**src/rtl/hazard_pkg.sv**
```systemverilog
// Shared types and constants for the pipeline hazard controller.
package hazard_pkg;

  typedef enum logic [1:0] {
    FWD_RF  = 2'b00,
    FWD_WB  = 2'b01,
    FWD_MEM = 2'b10
  } fwd_sel_t;

  // Memory wait sequencer states
  typedef logic [0:0] mem_state_t;
  localparam mem_state_t RUN  = 1'b0;
  localparam mem_state_t WAIT = 1'b1;

  localparam logic [1:0] RESULT_SRC_LOAD = 2'b01;

endpackage

```
**src/rtl/sat_counter.sv**
```systemverilog
// Saturating up-counter: adds one per cycle on inc, holds at all-ones.
module sat_counter #(
  parameter int unsigned W = 16
) (
  input  logic         clk,
  input  logic         reset,
  input  logic         inc,
  output logic [W-1:0] count
);

  always_ff @(posedge clk or posedge reset) begin
    if (reset) begin
      count <= '0;
    end else if (inc && (count != {W{1'b1}})) begin
      count <= count + {{(W-1){1'b0}}, 1'b1};
    end
  end

endmodule

```
**src/rtl/hazard_ctrl_unit.sv**
```systemverilog
// Hazard controller for the 5-stage RV32I core: forwarding, load-use stall,
// branch flush, data-memory wait sequencing and performance counters.
module hazard_ctrl_unit
  import hazard_pkg::*;
#(
  parameter int unsigned MEM_TIMEOUT = 16,
  parameter int unsigned CNT_W       = 16
) (
  input  logic             clk,
  input  logic             reset,
  input  logic [4:0]       Rs1D,
  input  logic [4:0]       Rs2D,
  input  logic [4:0]       Rs1E,
  input  logic [4:0]       Rs2E,
  input  logic [4:0]       RdE,
  input  logic [4:0]       RdM,
  input  logic [4:0]       RdW,
  input  logic             RegWriteM,
  input  logic             RegWriteW,
  input  logic [1:0]       ResultSrcE,
  input  logic             PCSrcE,
  input  logic             MemReqM,
  input  logic             MemAckM,
  output logic             StallF,
  output logic             StallD,
  output logic             StallE,
  output logic             StallM,
  output logic             FlushD,
  output logic             FlushE,
  output logic             FlushW,
  output logic [1:0]       ForwardAE,
  output logic [1:0]       ForwardBE,
  output logic             MemAbortM,
  output logic             mem_err,
  output logic [CNT_W-1:0] stall_cnt,
  output logic [CNT_W-1:0] flush_cnt
);

  localparam logic [7:0] WaitLast = 8'(MEM_TIMEOUT - 1);

  mem_state_t state_q, state_d;
  logic [7:0] wait_cnt_q, wait_cnt_d;
  logic       lw_stall, timeout_hit, mem_freeze;
  fwd_sel_t   fwd_a, fwd_b;

  always_comb begin
    fwd_a = FWD_RF;
    if (RegWriteM && (RdM != 5'd0) && (RdM == Rs1E)) begin
      fwd_a = FWD_MEM;
    end else if (RegWriteW && (RdW != 5'd0) && (RdW == Rs1E)) begin
      fwd_a = FWD_WB;
    end
    fwd_b = FWD_RF;
    if (RegWriteM && (RdM != 5'd0) && (RdM == Rs2E)) begin
      fwd_b = FWD_MEM;
    end else if (RegWriteW && (RdW != 5'd0) && (RdW == Rs2E)) begin
      fwd_b = FWD_WB;
    end
  end

  assign ForwardAE = fwd_a;
  assign ForwardBE = fwd_b;

  assign lw_stall = (ResultSrcE == RESULT_SRC_LOAD) && (RdE != 5'd0) &&
                    ((RdE == Rs1D) || (RdE == Rs2D));

  assign timeout_hit = (state_q == WAIT) && (wait_cnt_q == WaitLast);
  assign mem_freeze  = MemReqM && !MemAckM && !timeout_hit;
  // An ack on the timeout cycle wins over the abort
  assign MemAbortM   = timeout_hit && !MemAckM;

  // Freeze dominates; a redirect seen while frozen is applied once E moves again
  assign StallF = mem_freeze | lw_stall;
  assign StallD = mem_freeze | lw_stall;
  assign StallE = mem_freeze;
  assign StallM = mem_freeze;
  assign FlushW = mem_freeze;
  assign FlushD = PCSrcE & ~mem_freeze;
  assign FlushE = (lw_stall | PCSrcE) & ~mem_freeze;

  always_comb begin
    state_d    = state_q;
    wait_cnt_d = wait_cnt_q;
    if (state_q == RUN) begin
      if (MemReqM && !MemAckM) begin
        state_d    = WAIT;
        wait_cnt_d = 8'd0;
      end
    end else begin
      if (MemAckM || timeout_hit) begin
        state_d = RUN;
      end else begin
        wait_cnt_d = wait_cnt_q + 8'd1;
      end
    end
  end

  always_ff @(posedge clk or posedge reset) begin
    if (reset) begin
      state_q    <= RUN;
      wait_cnt_q <= 8'd0;
      mem_err    <= 1'b0;
    end else begin
      state_q    <= state_d;
      wait_cnt_q <= wait_cnt_d;
      if (MemAbortM) begin
        mem_err <= 1'b1;
      end
    end
  end

  sat_counter #(
    .W(CNT_W)
  ) u_stall_cnt (
    .clk  (clk),
    .reset(reset),
    .inc  (StallF),
    .count(stall_cnt)
  );

  sat_counter #(
    .W(CNT_W)
  ) u_flush_cnt (
    .clk  (clk),
    .reset(reset),
    .inc  (PCSrcE & ~mem_freeze),
    .count(flush_cnt)
  );

endmodule

```
**config.mk**
```make
export PLATFORM = ihp-sg13g2
export DESIGN_NAME = hazard_ctrl_unit
export DESIGN_NICKNAME = d
export VERILOG_FILES = /design/src/rtl/hazard_pkg.sv /design/src/rtl/sat_counter.sv /design/src/rtl/hazard_ctrl_unit.sv
export SDC_FILE = /design/constraint.sdc
export NUM_CORES = 1
export LEC_CHECK = 0
export BUFFER_PORTS_ARGS = -buffer_cell sg13g2_buf_2
export CAP_MARGIN = 20
export CELL_PAD_IN_SITES_DETAIL_PLACEMENT = 1
export CELL_PAD_IN_SITES_GLOBAL_PLACEMENT = 1
export CORE_ASPECT_RATIO = 0.75
export CORE_MARGIN = 24
export CORE_UTILIZATION = 40
export DETAILED_ROUTE_END_ITERATION = 8
export MAX_ROUTING_LAYER = Metal4
export PLACE_DENSITY_LB_ADDON = 0.08
export SYNTH_ARGS = -nofsm -noshare
export SYNTH_HDL_FRONTEND = slang
export SYNTH_SLANG_ARGS = --single-unit
```
**constraint.sdc**
```tcl
create_clock -name clk -period 2 [get_ports clk]
set_input_delay 0.4 -clock clk [delete_from_list [all_inputs] [get_ports clk]]
set_output_delay 0.4 -clock clk [all_outputs]
set_load 0.02 [all_outputs]
```
==> impl_results.md, run 1 <==
- Status: completed
- Antenna violations before repair: 0
- Most frequent cells in the layout: 88 x buf_2, 42 x dfrbpq_1, 30 x xnor2_1
- # rows: 23
- Post-CTS Setup Bufs: 0
- Worst vdd ir: 4.60 mV
- RePlAce Congestion: 0.684
- Worst-path clk slew: 50 ps
- Clock Sinks: 42
- Max-slew violations: 0
- Final Cycle Share: 89.8%
- Leakage: 308 nW
- Critical Path Max Stage Delay: 240 ps
- Dpl ws: 341 ps
- Buffer levels on the longest clock path: 2
- Vias in the first global route: 2304
- First-pass GRT wire length: 15.5 mm
- Sequential power share: 65.8%
- Die area: 23000 µm²
- CP Cell Sequence: and4_2, nand4_1, buf_1, nand2_1, o21ai_1, buf_2
- Switching pwr: 0.487 mW
- Crit path time final: 1800 ps
- ANT cells: 0
- Sequential share of the synthesized area: 48.2%
- Setup TNS: 0 ps
- Die width: 167 µm
- Crit end category: primary output
- Data required, critical path: 1600 ps
- Final non-filler cell area: 5280 µm²
- WHS: 295 ps
- DIE HEIGHT: 138 µm
- PwrDens: 407 nW/µm²
- HP Class: flip-flop to flip-flop
- Antenna Nets Post-Route: 0
- Sw frac: 22.7%
- CTS tree: done
- Critical path class: flip-flop to primary output
- Iteration-0 DRC count of the detailed router: 74
- Mapped Nets: 292
- CP top delay family: simple AND/OR/NAND/NOR gates
- TritonCTS buffer count: 9
- Dpl cell area: 5110 µm²
- Synth cell types: 26
- Max_cap viols: 0
- Residual DRC count: 0
- Well Taps: 0
- Synth-to-layout area growth: 23.5%
- Peak fanout along the critical path: 6
- WL/cell: 27.7 µm
- Rel. slew slack: 87.5%
- Yosys reg bits: 42
- Layout net count: 397
- TritonRoute pass-1 iters: 4
- Final Power: 2.15 mW
- WP buf/inv: 2
- Ys Warns: 1
- Routed WL: 9.88 mm
- GRT Overall Usage: 8.10%
- Crit. path cell count: 6
- Final hold vios: 0
- Resize count post-CTS: 0
- Worst Skew: 6.69 ps
- Max Clk Rate: 557 MHz
- Final setup margin: 204 ps
- Clock Latency Late Sink: 220 ps
- Max-fanout violation count: 0
- Combinational cell fraction of total power: 17.0%
- Core outline area: 10300 µm²
- Worst slew pin tran: 313 ps
- Final HPWL DP: 8.30 mm
- RSZ-0062 raised after global routing: false
- IO Port Bufs: 88
- Synthesized netlist cell count: 248
- Detailed-route vias per instance: 5.67
- Synth Area per Inst: 17.2 µm²
- Crit path DAT: 1400 ps
- Clock root cell: buf_4
- Mapped Area: 4270 µm²
- Clock share of power: 17.2%
- Internal power: 1.66 mW
- Hold path depth: 1
- Starting Density: 41.3%
- CTS Hold Bufs: 0
- Share of cells above drive strength 1: 27.7%
- Top_reg_cell synth: dfrbpq_1
- Via count: 2023
- R2R depth: 8
- # setup viols final: 0
- H-tree depth: 3
- Largest net degree at the start of global routing: 9
- Critical path's slowest cell: dfrbpq_1
- Global route overflow: 0
- Startpoint Class: flip-flop
- Io pins: 89
- Most common cell after layout, fill and taps aside: buf_2
## worst reg2reg max path, delay by kind of cell, from the launching register on
family                 cells  stage delay (ps)
AO/OA/AOI/OAI              1              160
XOR/XNOR                   1              110
buffers and inverters      2              350
flip-flops                 1              240
AND/OR/NAND/NOR            4              620
## per-stage QoR
step                      cells  utilization [%]
after CTS                   357             51.0
after global routing        357             51.0
after detailed placement    342             49.4
final                       357             51.0
after floorplan             248                -
after global placement      342             49.4
## power groups by stage
stage | Sequential, mW | Clock [mW] | Combinational [mW]
floorplan | 1.47 | 0 | 0.151
global placement | 1.43 | 0 | 0.368
detailed placement | 1.43 | 0 | 0.374
CTS | 1.42 | 0.385 | 0.375
global route | 1.43 | 0.417 | 0.401
finish | 1.41 | 0.369 | 0.366
## path summary, 6_finish.rpt
| check | startpoint | to | slack (ps) |
|---|---|---|---|
| min in group asynchronous | reset | u_stall_cnt.count[13] | 500 |
| setup reg to reg | wait_cnt_q[1] | u_flush_cnt.count[10] | 410 |
| hold / removal | u_flush_cnt.count[8] | u_flush_cnt.count[8] | 290 |
| setup / recovery | wait_cnt_q[1] | StallF | 200 |
| hold reg to reg | u_flush_cnt.count[8] | u_flush_cnt.count[8] | 290 |
| max in group asynchronous | reset | wait_cnt_q[1] | 1050 |
## synth_stat cells, types with 2 or more instances
master	number	area share, %
nor3_1	8	1.7
or4_1	4	1.4
inv_1	16	2.0
nor2b_1	4	0.85
mux2_1	2	0.85
buf_1	5	0.85
nand4_1	11	2.8
nand2_1	17	2.9
a21oi_1	6	1.3
dfrbpq_1	42	48
a21o_1	4	1.2
a22oi_1	7	1.8
and4_1	3	1.0
xnor2_1	30	10
xor2_1	26	8.8
and4_2	2	0.76
nor2_1	5	0.85
nand3_1	18	3.8
nor4_1	7	1.8
o21ai_1	10	2.1
and2_1	6	1.3
nand2b_1	9	1.9
and3_1	2	0.59
a221oi_1	2	0.68
## kinds of logic after synthesis
| kind of cell | after synthesis | share of synthesized area, % |
|---|---|---|
| buffers and inverters | 22 | 3.10 |
| DFF | 42 | 48.2 |
| xor gates and xnor gates | 56 | 19.0 |
| AOI/OAI and AO/OA | 29 | 7.04 |
| and+or+nand+nor | 97 | 21.8 |
| muxes | 2 | 0.849 |
## area by class of cell
cell class | count | area, µm²
clock buffer | 9 | 131
clock inverter | 6 | 32.7
fill | 727 | 5070
inverter | 16 | 87.1
multi-input combinational | 184 | 2080
sequential | 42 | 2060
timing repair buffer | 100 | 885
## routing by layer
layer / GRT usage, % / wire [µm] / up-vias
Metal1: - / - / 1106
Metal2: 13.3 / 4970 / 913
Metal3: 10.4 / 4910 / 4
Metal4: 0 / 3 / 0
Metal5: - / 0 / -
## flip-flops by register name, indices dropped and copies added, names as in the netlist
name and flops:
wait_cnt_q 8, u_flush_cnt.count 16, u_stall_cnt.count 16, mem_err 1
state_q 1
Note: power is estimated with default switching activity, not from simulation.
==> run 2, diff against run 1 <==
Settings changed: CTS_BUF_LIST set to sg13g2_buf_16, PLACE_DENSITY_LB_ADDON 0.08 to 0.1.
==> run 2 against run 1 <==
Effect of this change:
- core utilization grew 2.7 points
- hold slack got worse by 9.9 ps
- clock skew is 2.3 ps lower
- power is 27% higher
- wire length up 0.32%
- via count grew 0.49%
- cell area rose by 5.3%
- critical endpoint is now StallD
==> impl_results.md, run 2 (synthesis results as in run 1) <==
- Status: completed (unchanged)
- Starting Density: 41.3% (unchanged)
- Share of cells above drive strength 1: 28.3% (was 27.7%)
- Most frequent cells in the layout: 90 x buf_2, 42 x dfrbpq_1, 30 x xnor2_1 (was 88 x buf_2, 42 x dfrbpq_1, 30 x xnor2_1)
- Worst vdd ir: 5.61 mV (was 4.60 mV)
- Worst r2r src: u_stall_cnt.count[0] (was wait_cnt_q[1])
- Vias in the first global route: 2337 (was 2304)
- CTS tree: done (unchanged)
- # setup viols final: 0 (unchanged)
- Clock root cell: buf_16 (was buf_4)
- Worst R2R Setup Slack: 400 ps (was 410 ps)
- Layout net count: 397 (unchanged)
- Antenna Nets Post-Route: 0 (unchanged)
- Io pins: 89 (unchanged)
- DR WL Metal4: 18 µm (was 3 µm)
- WL/cell: 27.8 µm (was 27.7 µm)
- Crit end category: primary output (unchanged)
- DR top layer: Metal4 (unchanged)
- Die area: 23000 µm² (unchanged)
- Residual DRC count: 0 (unchanged)
- Final HPWL DP: 8.41 mm (was 8.30 mm)
- Rel. slew slack: 87.8% (was 87.5%)
- First-pass GRT wire length: 15.4 mm (was 15.5 mm)
- GRT Overall Usage: 8.11% (was 8.10%)
- Clock Sinks: 42 (unchanged)
- Max Clk Rate: 574 MHz (was 557 MHz)
- R2R depth: 8 (unchanged)
- IO Port Bufs: 88 (unchanged)
- Max-slew violations: 0 (unchanged)
- Detailed-route vias per instance: 5.69 (was 5.67)
- Leakage: 299 nW (was 308 nW)
- Crit path time final: 1740 ps (was 1800 ps)
- Antenna violations before repair: 0 (unchanged)
- # rows: 23 (unchanged)
- Min-Delay Startpoint: u_flush_cnt.count[8] (unchanged)
- Peak fanout along the critical path: 7 (was 6)
- Max-fanout violation count: 0 (unchanged)
- Post-CTS Setup Bufs: 0 (unchanged)
- CP Cell Sequence: and4_2, nand4_1, buf_1, nand2_1, o21ai_1, buf_2 (unchanged)
- Resize count post-CTS: 0 (unchanged)
- RePlAce Congestion: 0.718 (was 0.684)
- Hold endpoint: u_flush_cnt.count[8] (unchanged)
- Worst Skew: 4.41 ps (was 6.69 ps)
- Top flop regs: u_flush_cnt.count: 16 flops, u_stall_cnt.count: 16 flops, wait_cnt_q: 8 flops (unchanged)
- R2r endpoint: u_stall_cnt.count[4] (was u_flush_cnt.count[10])
- Worst slew pin tran: 306 ps (was 313 ps)
- TritonRoute pass-1 iters: 4 (unchanged)
- Well Taps: 0 (unchanged)
- Global route overflow: 0 (unchanged)
- PwrDens: 490 nW/µm² (was 407 nW/µm²)
- Clock Latency Late Sink: 160 ps (was 220 ps)
- Final Cycle Share: 87.1% (was 89.8%)
- Final Power: 2.72 mW (was 2.15 mW)
- Critical path's slowest cell: dfrbpq_1 (unchanged)
- Final hold vios: 0 (unchanged)
- Setup TNS: 0 ps (unchanged)
- Most common cell after layout, fill and taps aside: buf_2 (unchanged)
- Synth-to-layout area growth: 30.1% (was 23.5%)
- RSZ-0062 raised after global routing: false (unchanged)
- Buffer levels on the longest clock path: 2 (unchanged)
- Startpoint Class: flip-flop (unchanged)
- Wl on Metal2: 4.80 mm (was 4.97 mm)
- Die width: 167 µm (unchanged)
- Core outline area: 10300 µm² (unchanged)
- ANT cells: 0 (unchanged)
- TritonCTS buffer count: 9 (unchanged)
- Routed WL: 9.92 mm (was 9.88 mm)
- Fillers: 709 (was 727)
- Worst-path clk slew: 20 ps (was 50 ps)
- Max_cap viols: 0 (unchanged)
- Hold path depth: 1 (unchanged)
- Crit path DAT: 1340 ps (was 1400 ps)
- HP Class: flip-flop to flip-flop (unchanged)
- H-tree depth: 3 (unchanged)
- DIE HEIGHT: 138 µm (unchanged)
- Largest net degree at the start of global routing: 9 (unchanged)
- Via count: 2033 (was 2023)
- CTS Hold Bufs: 0 (unchanged)
- Final Util: 53.7% (was 51.0%)
- Critical path class: flip-flop to primary output (unchanged)
- Metal3 wire len: 5.10 mm (was 4.91 mm)
- Iteration-0 DRC count of the detailed router: 85 (was 74)
- Critical Path Max Stage Delay: 240 ps (about the same)
- Data required, critical path: 1600 ps (about the same)
## run 2: report_power, final
| group | total (mW) | switching, mW | internal [mW] |
|---|---|---|---|
| registers | 1.42 | 0.102 | 1.32 |
| logic | 0.367 | 0.193 | 0.174 |
| clock network | 0.932 | 0.270 | 0.662 |
## run 2: worst max-delay path by stage
stage / endpoint / startpoint / cells past startpoint
floorplan: StallF / RdE[0] / 5
finish: StallD / wait_cnt_q[0] / 6
global route: StallF / wait_cnt_q[0] / 6
detailed placement: u_stall_cnt.count[10] / RdE[0] / 9
CTS: StallF / wait_cnt_q[0] / 6
global placement: u_stall_cnt.count[10] / RdE[0] / 9
## run 2: area by class of cell
type                       count  area, µm²  share of cell area, %
sequential                    42       2060                   37.0
clock inverter                 6       32.7                  0.588
inverter                      16       87.1                   1.57
timing repair buffer         100        889                   16.0
clock buffer                   9        408                   7.35
multi-input combinational    184       2080                   37.5
## run 2: metal layers
metal,GRT usage (%),vias to the layer above
Metal5,-,-
Metal4,0,0
Metal3,11.0,8
Metal2,12.6,917
Metal1,-,1108
## run 2: critical path: cells and delay by family (launching register included)
kind | cells | cell delay, ps
buf+inv | 2 | 310
flops | 1 | 240
simple gates | 3 | 490
compound gates | 1 | 150
## run 2: through the flow
step,hold WS [ps],area [µm²],setup WS (ps),std cells
finish,285,5560,259,357
global route,307,5560,102,357
CTS,293,5560,236,357
detailed placement,286,5120,245,342
global placement,278,5120,307,342
floorplan,293,4270,404,248
==> run 3, diff against run 2 <==
--- a/constraint.sdc
+++ b/constraint.sdc
@@ -3,2 +3,2 @@
 set_output_delay 0.4 -clock clk [all_outputs]
-set_load 0.02 [all_outputs]
+set_load 0.05 [all_outputs]
==> run 3 against run 2 <==
Effect of this change:
- fmax decreased by 4.0%
- die area unchanged
- wire length increased by 1.6%
- first-iteration DRC count increased by 19%
- sequential power about the same
- sequential share of layout area decreased by 0.24 points
- count of clock-buffer cells in the layout unchanged
- clock skew decreased by 0.73 ps
- global-route usage increased by 0.16 points
- setup slack got worse by 73 ps
- critical path depth unchanged
- hold slack improved by 2.2 ps
==> impl_results.md, run 3 (synthesis results as in run 1) <==
- Worst vdd ir: 8.32 mV (was 5.61 mV)
- Post-CTS Setup Bufs: 0 (unchanged)
- Clock Sinks: 42 (unchanged)
- Rel. slew slack: 79.9% (was 87.8%)
- Startpoint Class: flip-flop (unchanged)
- Final hold vios: 0 (unchanged)
- Critical path class: flip-flop to primary output (unchanged)
- Critical path's slowest cell: dfrbpq_1 (unchanged)
- Worst-path clk slew: 20 ps (about the same)
- Metal3 wire len: 4.31 mm (was 5.10 mm)
- Status: completed (unchanged)
- Worst slew pin tran: 505 ps (was 306 ps)
- Metal4 Use GR: 0% (unchanged)
- Wl on Metal2: 5.75 mm (was 4.80 mm)
- Most frequent cells in the layout: 88 x buf_2, 42 x dfrbpq_1, 30 x xnor2_1 (was 90 x buf_2, 42 x dfrbpq_1, 30 x xnor2_1)
- Final non-filler cell area: 5590 µm² (was 5560 µm²)
- ANT cells: 0 (unchanged)
- Routed WL: 10.1 mm (was 9.92 mm)
- WL/cell: 28.1 µm (was 27.8 µm)
- Vias in the first global route: 2281 (was 2337)
- Via count: 2013 (was 2033)
- Antenna violations before repair: 0 (unchanged)
- # setup viols final: 0 (unchanged)
- TritonCTS buffer count: 9 (unchanged)
- WP buf/inv: 2 (unchanged)
- PwrDens: 510 nW/µm² (was 490 nW/µm²)
- Leakage: 299 nW (about the same)
- GR peak layer: Metal2 (unchanged)
- Peak fanout along the critical path: 7 (unchanged)
- Core outline area: 10300 µm² (unchanged)
- HP Class: flip-flop to flip-flop (unchanged)
- Final HPWL DP: 8.33 mm (was 8.41 mm)
- Top flop regs: u_flush_cnt.count: 16 flops, u_stall_cnt.count: 16 flops, wait_cnt_q: 8 flops (unchanged)
- IO Port Bufs: 88 (unchanged)
- Crit end category: primary output (unchanged)
- Iteration-0 DRC count of the detailed router: 101 (was 85)
- # rows: 23 (unchanged)
- Detailed-route vias per instance: 5.62 (was 5.69)
- DIE HEIGHT: 138 µm (unchanged)
- Die width: 167 µm (unchanged)
- Crit path time final: 1810 ps (was 1740 ps)
- Dpl cell area: 5150 µm² (was 5120 µm²)
- CP Cell Sequence: and4_2, nand4_1, buf_1, nand2_1, o21ai_1, buf_2 (unchanged)
- Critical Path Max Stage Delay: 240 ps (about the same)
- Share of cells above drive strength 1: 28.5% (was 28.3%)
- Die area: 23000 µm² (unchanged)
- Max-slew violations: 0 (unchanged)
- Resize count post-CTS: 0 (unchanged)
- Antenna Nets Post-Route: 0 (unchanged)
- RePlAce Congestion: 0.672 (was 0.718)
- Most common cell after layout, fill and taps aside: buf_2 (unchanged)
- Synth-to-layout area growth: 30.9% (was 30.1%)
- Final setup margin: 186 ps (was 259 ps)
- Metal3 GRT Util: 9.25% (was 11.0%)
- TritonRoute pass-1 iters: 4 (unchanged)
- Io pins: 89 (unchanged)
- Starting Density: 41.3% (unchanged)
- Residual DRC count: 0 (unchanged)
- DR WL Metal4: 14 µm (was 18 µm)
- Crit path DAT: 1410 ps (was 1340 ps)
- CTS tree: done (unchanged)
- RSZ-0062 raised after global routing: false (unchanged)
- Global route overflow: 0 (unchanged)
- First-pass GRT wire length: 15.6 mm (was 15.4 mm)
- Data required, critical path: 1600 ps (about the same)
- GRT Overall Usage: 8.28% (was 8.11%)
- Final Cycle Share: 90.7% (was 87.1%)
- CTS Hold Bufs: 0 (unchanged)
- Max Clk Rate: 551 MHz (was 574 MHz)
- H-tree depth: 3 (unchanged)
- Buffer levels on the longest clock path: 2 (unchanged)
- Max_cap viols: 0 (unchanged)
- Well Taps: 0 (unchanged)
- Metal2 Resource Use GR: 15.3% (was 12.6%)
- Dpl ws: 167 ps (was 245 ps)
- Worst R2R Setup Slack: 240 ps (was 400 ps)
- Worst Skew: 3.67 ps (was 4.41 ps)
- Clock root cell: buf_16 (unchanged)
- Max-fanout violation count: 0 (unchanged)
- Clock Latency Late Sink: 160 ps (about the same)
- Largest net degree at the start of global routing: 9 (unchanged)
- Layout net count: 398 (was 397)
- CP top delay family: simple AND/OR/NAND/NOR gates (unchanged)
-- run 3: changes by cell type in the layout (fill, tap and decap cells not counted), sizes merged --
cell / change
buf: +1
-- run 3: area by class of cell --
class,instances,area [µm²]
flip-flops and latches,42,2060
clock buffers,9,408
inverters,16,87.1
clock inverters,6,32.7
fillers,698,4760
multi-input cells,184,2120
repair buffers,101,893
-- run 3: path summary, 6_finish.rpt --
check / cells after the start / from / endpoint
min in group asynchronous: 2 / reset / u_flush_cnt.count[1]
max: 6 / wait_cnt_q[0] / StallD
max in group asynchronous: 4 / reset / u_stall_cnt.count[6]
min: 1 / u_flush_cnt.count[8] / u_flush_cnt.count[8]
min reg2reg: 1 / u_flush_cnt.count[8] / u_flush_cnt.count[8]
max reg2reg: 9 / wait_cnt_q[0] / u_stall_cnt.count[3]
-- run 3: metal layers --
metal | part of all wire, % | vias to the layer above
Metal1 | - | 1112
Metal3 | 43 | 4
Metal4 | 0.14 | 0
Metal2 | 57 | 897
Metal5 | 0 | -
-- run 3: through the flow --
| step | TNS (ps) | hold WS, ps | power (mW) | std cells | util (%) |
|---|---|---|---|---|---|
| finish | 0 | 287 | 2.85 | 358 | 54.0 |
| detailed placement | 0 | 285 | 1.94 | 343 | 49.8 |
| global route | 0 | 308 | 2.95 | 358 | 54.0 |
| global placement | 0 | 281 | 1.92 | 343 | 49.8 |
| floorplan | -24.4 | 293 | 1.74 | 248 | - |
| CTS | 0 | 292 | 2.87 | 358 | 54.0 |
-- run 3: report_power, final --
group	switching [mW]	internal [mW]
clock network	0.269	0.662
registers	0.102	1.32
logic	0.321	0.177
